==> config.mk <==
export PLATFORM = ihp-sg13g2
export DESIGN_NAME = fifo_rd_scheduler
export DESIGN_NICKNAME = d
export VERILOG_FILES = /design/src/rtl/fifo_rd_pkg.sv /design/src/rtl/rr_arbiter.sv /design/src/rtl/fifo_rd_scheduler.sv
export SDC_FILE = /design/constraint.sdc
export NUM_CORES = 1
export LEC_CHECK = 0
export BUFFER_PORTS_ARGS = -buffer_cell sg13g2_buf_2
export CORE_MARGIN = 18
export CORE_UTILIZATION = 38
export DETAILED_ROUTE_END_ITERATION = 7
export GPL_TIMING_DRIVEN = 0
export MAX_ROUTING_LAYER = Metal4
export PLACE_DENSITY = 0.65
export SLEW_MARGIN = 20
export SYNTH_ARGS = -nofsm -noshare
export SYNTH_HDL_FRONTEND = slang
export SYNTH_SLANG_ARGS = --single-unit
==> constraint.sdc <==
create_clock -name r_clk -period 3.5 [get_ports r_clk]
set_clock_uncertainty 0.15 [all_clocks]
set_input_delay 0.525 -clock r_clk [delete_from_list [all_inputs] [get_ports r_clk]]
set_output_delay 0.525 -clock r_clk [all_outputs]
set_load 0.005 [all_outputs]
==> src/rtl/fifo_rd_pkg.sv <==
// Shared types and default sizing for the FIFO read scheduler.
package fifo_rd_pkg;

    localparam int unsigned DefDataWidth = 32;
    localparam int unsigned DefNumReq    = 4;
    localparam int unsigned DefMaxBurst  = 8;

    typedef enum logic [1:0] {
        StIdle,
        StArb,
        StBurst
    } rd_state_e;

endpackage

==> src/rtl/rr_arbiter.sv <==
// Combinational round-robin picker: the search starts one past ptr and wraps.
module rr_arbiter
    import fifo_rd_pkg::*;
#(
    parameter int unsigned NUM_REQ = DefNumReq,
    localparam int unsigned PtrW   = $clog2(NUM_REQ)
) (
    input  logic [NUM_REQ-1:0] req,
    input  logic [PtrW-1:0]    ptr,
    output logic [NUM_REQ-1:0] grant
);

    logic            found;
    logic [PtrW-1:0] idx;

    always_comb begin
        grant = '0;
        found = 1'b0;
        idx   = '0;
        for (int unsigned k = 1; k <= NUM_REQ; k++) begin
            idx = PtrW'((32'(ptr) + k) % NUM_REQ);
            if (!found && req[idx]) begin
                grant[idx] = 1'b1;
                found      = 1'b1;
            end
        end
    end

endmodule

==> src/rtl/fifo_rd_scheduler.sv <==
// Read-side scheduler: grants the FIFO to one requester at a time for bursts of up to
// MAX_BURST words and steers the registered read word to that requester.
module fifo_rd_scheduler
    import fifo_rd_pkg::*;
#(
    parameter int unsigned DATA_WIDTH = DefDataWidth,
    parameter int unsigned NUM_REQ    = DefNumReq,
    parameter int unsigned MAX_BURST  = DefMaxBurst
) (
    input  logic                  r_clk,
    input  logic                  rrst,
    input  logic [NUM_REQ-1:0]    req,
    input  logic                  f_empty,
    input  logic [DATA_WIDTH-1:0] mem_data_out,
    output logic                  r_en,
    output logic [NUM_REQ-1:0]    gnt,
    output logic [DATA_WIDTH-1:0] data_out,
    output logic [NUM_REQ-1:0]    rd_valid,
    output logic                  busy
);

    localparam int unsigned PtrW = $clog2(NUM_REQ);
    localparam int unsigned CntW = $clog2(MAX_BURST + 1);

    rd_state_e             state_q;
    logic [NUM_REQ-1:0]    gnt_q;
    logic [PtrW-1:0]       owner_q;
    logic [PtrW-1:0]       ptr_q;
    logic [CntW-1:0]       cnt_q;
    logic [NUM_REQ-1:0]    rd_valid_q;
    logic [DATA_WIDTH-1:0] data_q;
    logic                  rst_done_q;

    logic [NUM_REQ-1:0]    arb_gnt;
    logic [PtrW-1:0]       win_idx;
    logic                  owner_req;
    logic                  burst_end;

    rr_arbiter #(
        .NUM_REQ (NUM_REQ)
    ) u_rr_arbiter (
        .req   (req),
        .ptr   (ptr_q),
        .grant (arb_gnt)
    );

    always_comb begin
        win_idx = '0;
        for (int unsigned i = 0; i < NUM_REQ; i++) begin
            if (arb_gnt[i]) begin
                win_idx = PtrW'(i);
            end
        end
    end

    assign owner_req = req[owner_q];
    assign r_en      = (state_q == StBurst) && owner_req && !f_empty && (cnt_q != '0);
    // Emptiness never ends a burst; only the last pop or the owner letting go does.
    assign burst_end = (state_q == StBurst) &&
                       (!owner_req || (r_en && (cnt_q == CntW'(1))));

    always_ff @(posedge r_clk or negedge rrst) begin
        if (!rrst) begin
            state_q    <= StIdle;
            gnt_q      <= '0;
            owner_q    <= '0;
            ptr_q      <= PtrW'(NUM_REQ - 1);
            cnt_q      <= '0;
            rd_valid_q <= '0;
            data_q     <= '0;
            rst_done_q <= 1'b0;
        end else begin
            rst_done_q <= 1'b1;
            rd_valid_q <= r_en ? gnt_q : '0;
            if (r_en) begin
                data_q <= mem_data_out;
            end
            unique case (state_q)
                StIdle: begin
                    // Hold off one edge after reset release before arbitrating.
                    if (rst_done_q && |req) begin
                        state_q <= StArb;
                    end
                end
                StArb: begin
                    if (|arb_gnt) begin
                        gnt_q   <= arb_gnt;
                        owner_q <= win_idx;
                        cnt_q   <= CntW'(MAX_BURST);
                        state_q <= StBurst;
                    end else begin
                        state_q <= StIdle;
                    end
                end
                StBurst: begin
                    if (r_en) begin
                        cnt_q <= cnt_q - CntW'(1);
                    end
                    if (burst_end) begin
                        state_q <= StIdle;
                        gnt_q   <= '0;
                        ptr_q   <= owner_q;
                    end
                end
                default: state_q <= StIdle;
            endcase
        end
    end

    assign gnt      = gnt_q;
    assign rd_valid = rd_valid_q;
    assign data_out = data_q;
    assign busy     = (state_q != StIdle);

endmodule

==> results.toml, run 1 <==
[outcome]
status = "complete, no violations"

[sta]
max_slew_margin = 0.869
setup_viol = 0
hold_violations = 0
rsz0062_at_grt = "no"
fanout_violations = 0
layout_min_cycle_time_ns = 2.46
finalCritPeriodShare = 0.704
finalSetupTns_ns = 0
max_freq_ghz = 0.406
setup_ws_ns = 1.04
maxSlewViolCount = 0
worst_slew_pin_slew_ns = 0.329

[cells_and_area]
antennaDiodeCount = 0
area_delta_synth_final_pct = 24.8
postLayoutCoreUtil = 0.480
fillers = 577
fin_nets = 316
finalNonFillerCells = 280
drive_above_1_share = 0.371
seqCellArea_sq_um = 2500
multi_input_area_sq_um = 1290

[die]
fp.dieW_um = 139
start_util = 0.385
die_height_um = 139
placementRows = 27
taps = 0
ios = 81
die-area_sq_um = 19300
core_area_sq_um = 10500

[synthesis]
yosysWarningCount = 1
synth_cells = 170
ys_seq_elements = 51
syn_avg_cell_area_sq_um = 23.7
synth.distinct_cells = 27
yosysSeqAreaShare = 0.619
syn_area_sq_um = 4030
syn_nets = 209

[worst_setup_path]
slowest_stage = "nand4_1"
ff2ff_setup_slack_ns = 1.51
critPathKind = "in -> out"
cp_num_buf_inv = 6
crit_path_cell_trace = "buf_2, mux4_1, nand4_1, inv_4, buf_16, buf_1, buf_16, buf_2"
critPathTopFamily = "buffers and inverters"
reg2reg_to = "data_out[30]$_DFFE_PN0P_"
r2r-start = "owner_q[0]$_DFFE_PN0P_"
endpoint_kind = "primary output"
cp_max_fo = 8
crit_required_ns = 2.82
cp-start-kind = "input port"
cp_data_arrival_time_ns = 1.79
r2r_cells = 8
cp_slowest_stage_delay_ns = 0.30

[drt]
drc = 0
wirelength_mm = 7.62
antenna_left = 0
drtIter0Drc = 64
wl_per_cell_um = 27.2
viasPerCell = 5.51
vias = 1542
drt_pre_antenna_iters = 4

[power_and_ir_drop]
p_comb_frac = 0.269
p_int_mw = 1.54
swShare = 0.211
leakage_nw = 379
p_seq_frac = 0.617
totalPowerFinal_mw = 1.95
pwr-share-clk = 0.114
power_density_nw_per_um2 = 388
peakVddDrop_mv = 3.46
switching_power_uw = 411

[cts]
cts_resized = 0
cts_sinks = 51
cts_tree = "built"
cts_root_buf = "buf_4"
insertion_delay_ns = 0.23
cts.path.max_buffers = 2
hold_buffers = 0
cts_setup_buffers = 0
cts_buffers = 9
h-tree-depth = 3
clk_pin_slew_ns = 0.05

[placement]
io_buffers = 80
gp_congestion = 0.631
dp.final_hpwl_mm = 6.05
dpl.cell_count = 266
dp_slack_ns = 1.02

[grt]
grt_max_degree = 9
grt_pass1_wl_mm = 11.6
grt_pass1_vias = 1684
antenna_found_initial = 0
grtUsageTotal = 0.0764
grt_overflow = 0

[min_path]
hold_path.class = "reg -> reg"
whs_path_depth = 2
min_to = "state_q[0]$_DFFE_PN0P_"
hp-start = "rst_done_q$_DFF_PN0_"

[run]
cap_violations = 0
## Yosys cell counts, drive strengths merged
cell type,instances,area share
dfrbpq,51,0.62
mux2,34,0.16
o21ai,14,0.031
inv,12,0.018
a21oi,8,0.018
buf,8,0.041
a21o,5,0.016
and2,5,0.011
nor2b,5,0.012
nand2,4,0.0072
nand3,4,0.0090
a221oi,3,0.011
or2,3,0.0067
a22oi,2,0.0054
nor2,2,0.0036
nor3,2,0.0045
nor4,2,0.0054
or4,2,0.0072
mux4,1,0.0094
nand2b,1,0.0022
nand4,1,0.0027
tiehi,1,0.0018
## per-stage QoR
step | hold WS (ns) | cell area, sq um
3_5_place_dp | 0.105 | 4880
2_1_floorplan | 0.0947 | 4030
6_report | 0.115 | 5030
3_3_place_gp | 0.102 | 4760
5_1_grt | 0.139 | 5030
4_1_cts | 0.120 | 5030
## sequential cells by signal (all words and copies together) (netlist names)
| name | count |
|---|---|
| rst_done_q | 1 |
| data_out | 32 |
| rd_valid | 4 |
| state_q | 2 |
| ptr_q | 2 |
| gnt | 4 |
| cnt_q | 4 |
| owner_q | 2 |
## cell usage in the layout (no fill, tap or decap)
master,n
buf_2,80
dfrbpq_1,51
mux2_1,25
buf_1,20
inv_1,16
o21ai_1,14
mux2_2,9
buf_4,9
a21oi_1,8
and2_1,5
a21o_1,5
nor2b_1,4
nand2_1,4
nand3_1,4
or2_1,3
a221oi_1,3
or4_1,2
buf_16,2
nor4_1,2
nor2_1,2
a22oi_1,2
buf_8,2
nor3_1,2
mux4_1,1
nor2b_2,1
nand4_1,1
inv_4,1
nand2b_1,1
tiehi,1
## worst max path at each step
| stage | from | endpoint | depth (start not counted) |
|---|---|---|---|
| after global placement | req[2] | r_en | 7 |
| after global routing | req[2] | r_en | 8 |
| final | req[2] | r_en | 8 |
| after detailed placement | req[2] | r_en | 8 |
| after floorplan | req[2] | r_en | 5 |
| after CTS | req[2] | r_en | 8 |
## cell type report
| class | count | share of cell area |
|---|---|---|
| Sequential cell | 51 | 0.496 |
| Multi-Input combinational cell | 98 | 0.256 |
| Timing Repair Buffer | 96 | 0.167 |
| Buffer | 8 | 0.0332 |
| Clock buffer | 9 | 0.0260 |
| Inverter | 12 | 0.0141 |
| Clock inverter | 5 | 0.00541 |
| Tie cell | 1 | 0.00144 |
## power groups by stage
stage | Combinational, mW | Sequential, mW | Clock, mW
floorplan | 0.285 | 1.21 | 0
global placement | 0.516 | 1.21 | 0
detailed placement | 0.531 | 1.22 | 0
CTS | 0.536 | 1.21 | 0.232
global route | 0.576 | 1.23 | 0.252
finish | 0.525 | 1.20 | 0.223
## cell families after synthesis
logic type | Yosys count | share of synthesized area
AO/OA/AOI/OAI | 32 | 0.0814
buffers and inverters | 20 | 0.0589
flip-flops | 51 | 0.619
multiplexers | 35 | 0.166
other | 1 | 0.00180
AND/OR/NAND/NOR | 31 | 0.0720
## worst min-delay path, delay by kind of cell, from the launching register on
kind	cells	cell delay [ns]
and+or+nand+nor	1	0.03
buffers and inverters	1	0.03
DFF	1	0.18
## per-layer routing
metal,vias up,routed length (um),global-route usage
Metal2,680,3690,0.123
Metal1,858,-,-
Metal5,-,0,-
Metal4,0,18,0
Metal3,4,3910,0.0988
No activity file was read; power rests on OpenSTA's default activity.
==> inputs of run 2 (changes only) <==
--- a/config.mk
+++ b/config.mk
@@ -5,13 +5,14 @@
 export SDC_FILE = /design/constraint.sdc
 export NUM_CORES = 1
 export LEC_CHECK = 0
+export ABC_AREA = 1
 export BUFFER_PORTS_ARGS = -buffer_cell sg13g2_buf_2
 export CORE_MARGIN = 18
 export CORE_UTILIZATION = 38
 export DETAILED_ROUTE_END_ITERATION = 7
 export GPL_TIMING_DRIVEN = 0
 export MAX_ROUTING_LAYER = Metal4
-export PLACE_DENSITY = 0.65
+export PLACE_DENSITY = 0.64
 export SLEW_MARGIN = 20
 export SYNTH_ARGS = -nofsm -noshare
 export SYNTH_HDL_FRONTEND = slang
==> constraint.sdc (replaced) <==
create_clock -name r_clk -period 2.5 [get_ports r_clk]
set_clock_uncertainty 0.15 [all_clocks]
set_input_delay 0.375 -clock r_clk [delete_from_list [all_inputs] [get_ports r_clk]]
set_output_delay 0.375 -clock r_clk [all_outputs]
set_load 0.005 [all_outputs]
==> results.toml, run 2 <==
[outcome]
status = "complete, no violations"

[placement]
gp_congestion = 0.611
dpl.cell_count = 338
io_buffers = 80
dp.final_hpwl_mm = 6.91

[grt]
grt_max_degree = 9
grt_pass1_wl_mm = 13.5
use_metal4 = 0
grtUsagemetal2 = 0.148
grtUsageTotal = 0.0800
grt_use_metal3 = 0.0890
antenna_found_initial = 0
grt_pass1_vias = 2082
grt_overflow = 0
top_usage_layer = "Metal2"

[power_and_ir_drop]
pwr-share-clk = 0.100
power_density_nw_per_um2 = 574
leakage_nw = 402
p_seq_frac = 0.551
totalPowerFinal_mw = 3.15
p_comb_frac = 0.349
swShare = 0.267
p_int_mw = 2.31
peakVddDrop_mv = 4.14
switching_power_uw = 841

[cells_and_area]
postLayoutCoreUtil = 0.480
largest_reg_flops = 32
area_delta_synth_final_pct = 22.3
fillers = 686
seqCellArea_sq_um = 2500
finalNonFillerCells = 352
antennaDiodeCount = 0
final_common_cell = "buf_2"
drive_above_1_share = 0.330
mostFrequentLayoutCells = "buf_2 (83), dfrbpq_1 (51), nand2_1 (50)"
multi_input_area_sq_um = 1710
fin_nets = 388

[worst_setup_path]
cp-start-kind = "flip-flop"
cp_data_arrival_time_ns = 1.59
crit_required_ns = 1.98
cp_slowest_stage_delay_ns = 0.23
slowest_stage = "buf_1"
cp_max_fo = 8
critPathKind = "reg -> out"
critPathTopFamily = "buffers and inverters"
cp_num_buf_inv = 6
crit_path_cell_trace = "inv_1, nor2_1, inv_1, a21oi_1, nand2b_1, nor2_1, buf_4, buf_2, buf_1, buf_2"
endpoint_kind = "primary output"

[synthesis]
yosysTopAreaCell = "dfrbpq_1"
syn_avg_cell_area_sq_um = 18.5
ys_seq_elements = 51
synth_cells = 242
yosysTopAreaCellShare = 0.557
syn_nets = 281
yosysSeqAreaShare = 0.557
yosysWarningCount = 1
synth.distinct_cells = 22
syn_area_sq_um = 4480
synth_area_leaders = "dfrbpq_1 (56%), mux2_1 (13%), nand2_1 (8.1%), nand3_1 (5.1%), nand2_2 (3.2%)"
synth_flop_cell = "dfrbpq_1"
synth_common_cells = "dfrbpq_1 (51), nand2_1 (50), mux2_1 (32)"
post-synth-top-count-cell = "dfrbpq_1"

[sta]
rsz0062_at_grt = "no"
maxSlewViolCount = 0
fanout_violations = 0
setup_viol = 0
finalSetupTns_ns = 0
worst_slew_pin_slew_ns = 0.248
hold_violations = 0
worst_hold_slack_ns = 0.114
max_slew_margin = 0.901
layout_min_cycle_time_ns = 2.11
finalCritPeriodShare = 0.844
max_freq_ghz = 0.474

[die]
core_area_sq_um = 11400
die-area_sq_um = 20900
taps = 0
die_height_um = 145
ios = 81
start_util = 0.392
fp.dieW_um = 145
placementRows = 28

[min_path]
hold_path.class = "reg -> reg"

[drt]
drt_pre_antenna_iters = 4
drtIter0Drc = 81
antenna_left = 0
wl_per_cell_um = 24.3
viasPerCell = 5.48
vias = 1930
wirelength_mm = 8.56
drc = 0

[run]
cap_violations = 0

[cts]
cts_setup_buffers = 0
clk_pin_slew_ns = 0.05
hold_buffers = 0
cts.path.max_buffers = 2
cts_tree = "built"
h-tree-depth = 3
cts_root_buf = "buf_4"
insertion_delay_ns = 0.23
cts_sinks = 51
cts_resized = 0
cts_buffers = 9
## run 2: changes by cell type after synthesis, moves of 4 or more
| cell | delta |
|---|---|
| nand2_1 | +46 |
| nand3_1 | +21 |
| nand2_2 | +13 |
| nor2_1 | +11 |
| mux2_2 | -9 |
| mux2_1 | +7 |
| o21ai_1 | -6 |
| a21o_1 | -5 |
| and2_1 | -5 |
| inv_1 | +5 |
| buf_1 | -4 |
| nor2_2 | +4 |
## run 2: power by group through the flow
stage / clock (mW) / sequential, mW / combinational (mW)
5_1_grt: 0.356 / 1.76 / 1.23
2_1_floorplan: 0 / 1.73 / 0.690
3_3_place_gp: 0 / 1.74 / 1.07
3_5_place_dp: 0 / 1.75 / 1.11
6_report: 0.313 / 1.73 / 1.10
4_1_cts: 0.321 / 1.74 / 1.12
## run 2: cells by family after synthesis
kind of cell | count (synthesis) | synth area share
multiplexers | 32 | 0.130
other | 1 | 0.00162
AND/OR/NAND/NOR | 117 | 0.219
buffers and inverters | 26 | 0.0599
AO/OA/AOI/OAI | 13 | 0.0263
XOR/XNOR | 2 | 0.00648
flip-flops | 51 | 0.557
## run 2: metrics by stage
| stage | worst slack [ns] | cell area (sq um) |
|---|---|---|
| floorplan | 1.01 | 4480 |
| global placement | 0.765 | 5210 |
| detailed placement | 0.400 | 5320 |
| CTS | 0.360 | 5480 |
| global route | 0.168 | 5480 |
| finish | 0.390 | 5480 |
## run 2: area by class of cell
class | instances | share of cell area
inverter | 19 | 0.0205
sequential | 51 | 0.456
tie | 1 | 0.00132
clock inverter | 5 | 0.00497
buffer | 7 | 0.0285
clock buffer | 9 | 0.0238
timing repair buffer | 96 | 0.154
multi-input combinational | 164 | 0.311
## run 2: worst paths after layout
check                                             from                       end  slack (ns)  cells after the start
worst min register to register    rst_done_q$_DFF_PN0_    state_q[0]$_DFFE_PN0P_        0.11                      2
max in group asynchronous                         rrst  data_out[29]$_DFFE_PN0P_        1.26                      4
worst max-delay path            state_q[1]$_DFFE_PN0P_                      r_en        0.39                     10
worst min-delay path              rst_done_q$_DFF_PN0_    state_q[0]$_DFFE_PN0P_        0.11                      2
min in group asynchronous                         rrst   data_out[8]$_DFFE_PN0P_        0.29                      2
worst max register to register    ptr_q[0]$_DFFE_PN1P_      cnt_q[2]$_DFFE_PN0P_        0.39                     15
## run 2: per-layer routing
metal	share of wire	wire length, um
Metal5	0	0
Metal4	0.0067	57
Metal2	0.55	4720
Metal3	0.44	3780
## run 2: worst register-to-register path, delay by kind of cell (launching register included)
kind | cells | stage delay, ns
AND/OR/NAND/NOR | 10 | 0.87
flip-flops | 1 | 0.27
XOR/XNOR | 1 | 0.17
buffers and inverters | 4 | 0.53
==> inputs of run 3 (changes only) <==
--- a/config.mk
+++ b/config.mk
@@ -12,7 +12,7 @@
 export DETAILED_ROUTE_END_ITERATION = 7
 export GPL_TIMING_DRIVEN = 0
 export MAX_ROUTING_LAYER = Metal4
-export PLACE_DENSITY = 0.64
+export PLACE_DENSITY = 0.67
 export SLEW_MARGIN = 20
 export SYNTH_ARGS = -nofsm -noshare
 export SYNTH_HDL_FRONTEND = slang
==> constraint.sdc (replaced) <==
create_clock -name r_clk -period 1.8 [get_ports r_clk]
set_clock_uncertainty 0.15 [all_clocks]
set_input_delay 0.27 -clock r_clk [delete_from_list [all_inputs] [get_ports r_clk]]
set_output_delay 0.27 -clock r_clk [all_outputs]
set_load 0.005 [all_outputs]
==> results.toml, run 3 (synthesis results as in run 2) <==
[cts]
cts_sinks = 51
insertion_delay_ns = 0.23
cts_root_buf = "buf_4"
clk_pin_slew_ns = 0.05
cts_tree = "built"
h-tree-depth = 3
cts.path.max_buffers = 2
hold_buffers = 0
cts_buffers = 9

[worst_setup_path]
r2r-start = "ptr_q[0]$_DFFE_PN1P_"
crit_required_ns = 1.76
cp_slowest_stage_delay_ns = 0.22
crit_path_cell_trace = "buf_16, buf_16, buf_1, nand2_1, nand2_1, nand2_1, nand2_1, nand2_1, nand2_2, nand2_1, nand3_1, nor2_2, nand2_2, nand2_2, buf_8, buf_16, nand3_1, nand2_1"
cp-start-kind = "flip-flop"
endpoint_kind = "flip-flop"
critPathTopFamily = "simple AND/OR/NAND/NOR gates"
cp_max_fo = 8
slowest_stage = "dfrbpq_2"
critPathKind = "reg -> reg"
cp_num_buf_inv = 5
cp_data_arrival_time_ns = 1.66
startpoint = "ptr_q[0]$_DFFE_PN1P_"
cpMostUsedCell = "nand2_1"

[grt]
grt_pass1_vias = 2127
antenna_found_initial = 0
grt_pass1_wl_mm = 14.3
grtUsageTotal = 0.0821
grt_max_degree = 9
use_metal4 = 0
grt_overflow = 0
grtUsagemetal2 = 0.163
grt_use_metal3 = 0.0834
top_usage_layer = "Metal2"

[power_and_ir_drop]
leakage_nw = 393
totalPowerFinal_mw = 4.70
power_density_nw_per_um2 = 811
peakVddDrop_mv = 6.09

[sta]
layout_min_cycle_time_ns = 1.70
max_slew_margin = 0.909
finalCritPeriodShare = 0.946
maxSlewViolCount = 0
fanout_violations = 0
max_freq_ghz = 0.588
setup_viol = 0
rsz0062_at_grt = "yes"
hold_violations = 0
worst_slew_pin_slew_ns = 0.228

[drt]
drc = 0
drt_pre_antenna_iters = 4
route.metal4.wl_um = 120
wl_metal2_mm = 5.29
wirelength_mm = 9.08
wl_per_cell_um = 24.3
vias = 2031
viasPerCell = 5.43
antenna_left = 0
drtIter0Drc = 90
wl_metal3_mm = 3.67

[die]
ios = 81
taps = 0
die-area_sq_um = 20900
die_height_um = 145
fp.dieW_um = 145
start_util = 0.392
placementRows = 28
core_area_sq_um = 11400

[cells_and_area]
drive_above_1_share = 0.348
area_delta_synth_final_pct = 29.3
fillers = 646
fin_nets = 410
antennaDiodeCount = 0
largest_reg_flops = 32
final_common_cell = "buf_2"
mostFrequentLayoutCells = "buf_2 (83), nand2_1 (48), dfrbpq_1 (48)"
fin_area_sq_um = 5790

[outcome]
status = "complete, no violations"

[placement]
gp_congestion = 0.623
dpl_cell_area_sq_um = 5320
io_buffers = 80
dp.final_hpwl_mm = 7.10

[run]
cap_violations = 0

[min_path]
hp-start = "mem_data_out[3]"
hold_path.class = "in -> reg"
[run 3: metrics by stage]
step	hold slack, ns	worst slack (ns)	instances	TNS (ns)	util
2_1_floorplan	0.0932	0.336	242	0	-
3_3_place_gp	0.0978	0.136	322	0	0.456
3_5_place_dp	0.103	-0.267	338	-1.79	0.466
4_1_cts	0.0698	0.00456	361	0	0.490
5_1_grt	0.0501	-0.0488	374	-0.232	0.507
6_report	0.0798	0.0980	374	0	0.507
[run 3: layer usage]
metal / part of all wire / vias to the layer above
Metal1: - / 1093
Metal2: 0.58 / 905
Metal3: 0.40 / 33
Metal4: 0.013 / 0
Metal5: 0 / -
[run 3: path summary, 6_finish.rpt]
| check | to | slack (ns) | depth (start not counted) |
|---|---|---|---|
| hold reg to reg | state_q[0]$_DFFE_PN0P_ | 0.11 | 2 |
| setup / recovery | cnt_q[2]$_DFFE_PN0P_ | 0.1 | 18 |
| hold / removal | data_out[3]$_DFFE_PN0P_ | 0.08 | 2 |
| max in group asynchronous | data_out[5]$_DFFE_PN0P_ | 0.71 | 4 |
| min in group asynchronous | rd_valid[0]$_DFF_PN0_ | 0.26 | 2 |
| setup reg to reg | cnt_q[2]$_DFFE_PN0P_ | 0.1 | 18 |
[run 3: what timing repair did]
item / 4_1_cts / 5_1_grt
endpoints found under the hold margin: 0 / 0
setup buffers: 9 / 15
gates resized for setup: 15 / 11
setup endpoints to repair: 12 / 12
pin swaps: 5 / 19
[run 3: power by group]
| part | switching (mW) | internal [mW] |
|---|---|---|
| Combinational | 0.840 | 1.01 |
| Sequential | 0.184 | 2.22 |
| Clock | 0.249 | 0.193 |
[run 3: area by class of cell]
type                       count  area, sq um  share of cell area
multi-input combinational    164         1730               0.298
timing repair buffer         118         1120               0.193
inverter                      19          114              0.0197
clock inverter                 5         27.2             0.00470
clock buffer                   9          131              0.0225
buffer                         7          165              0.0285
sequential                    51         2500               0.432
tie                            1         7.26             0.00125
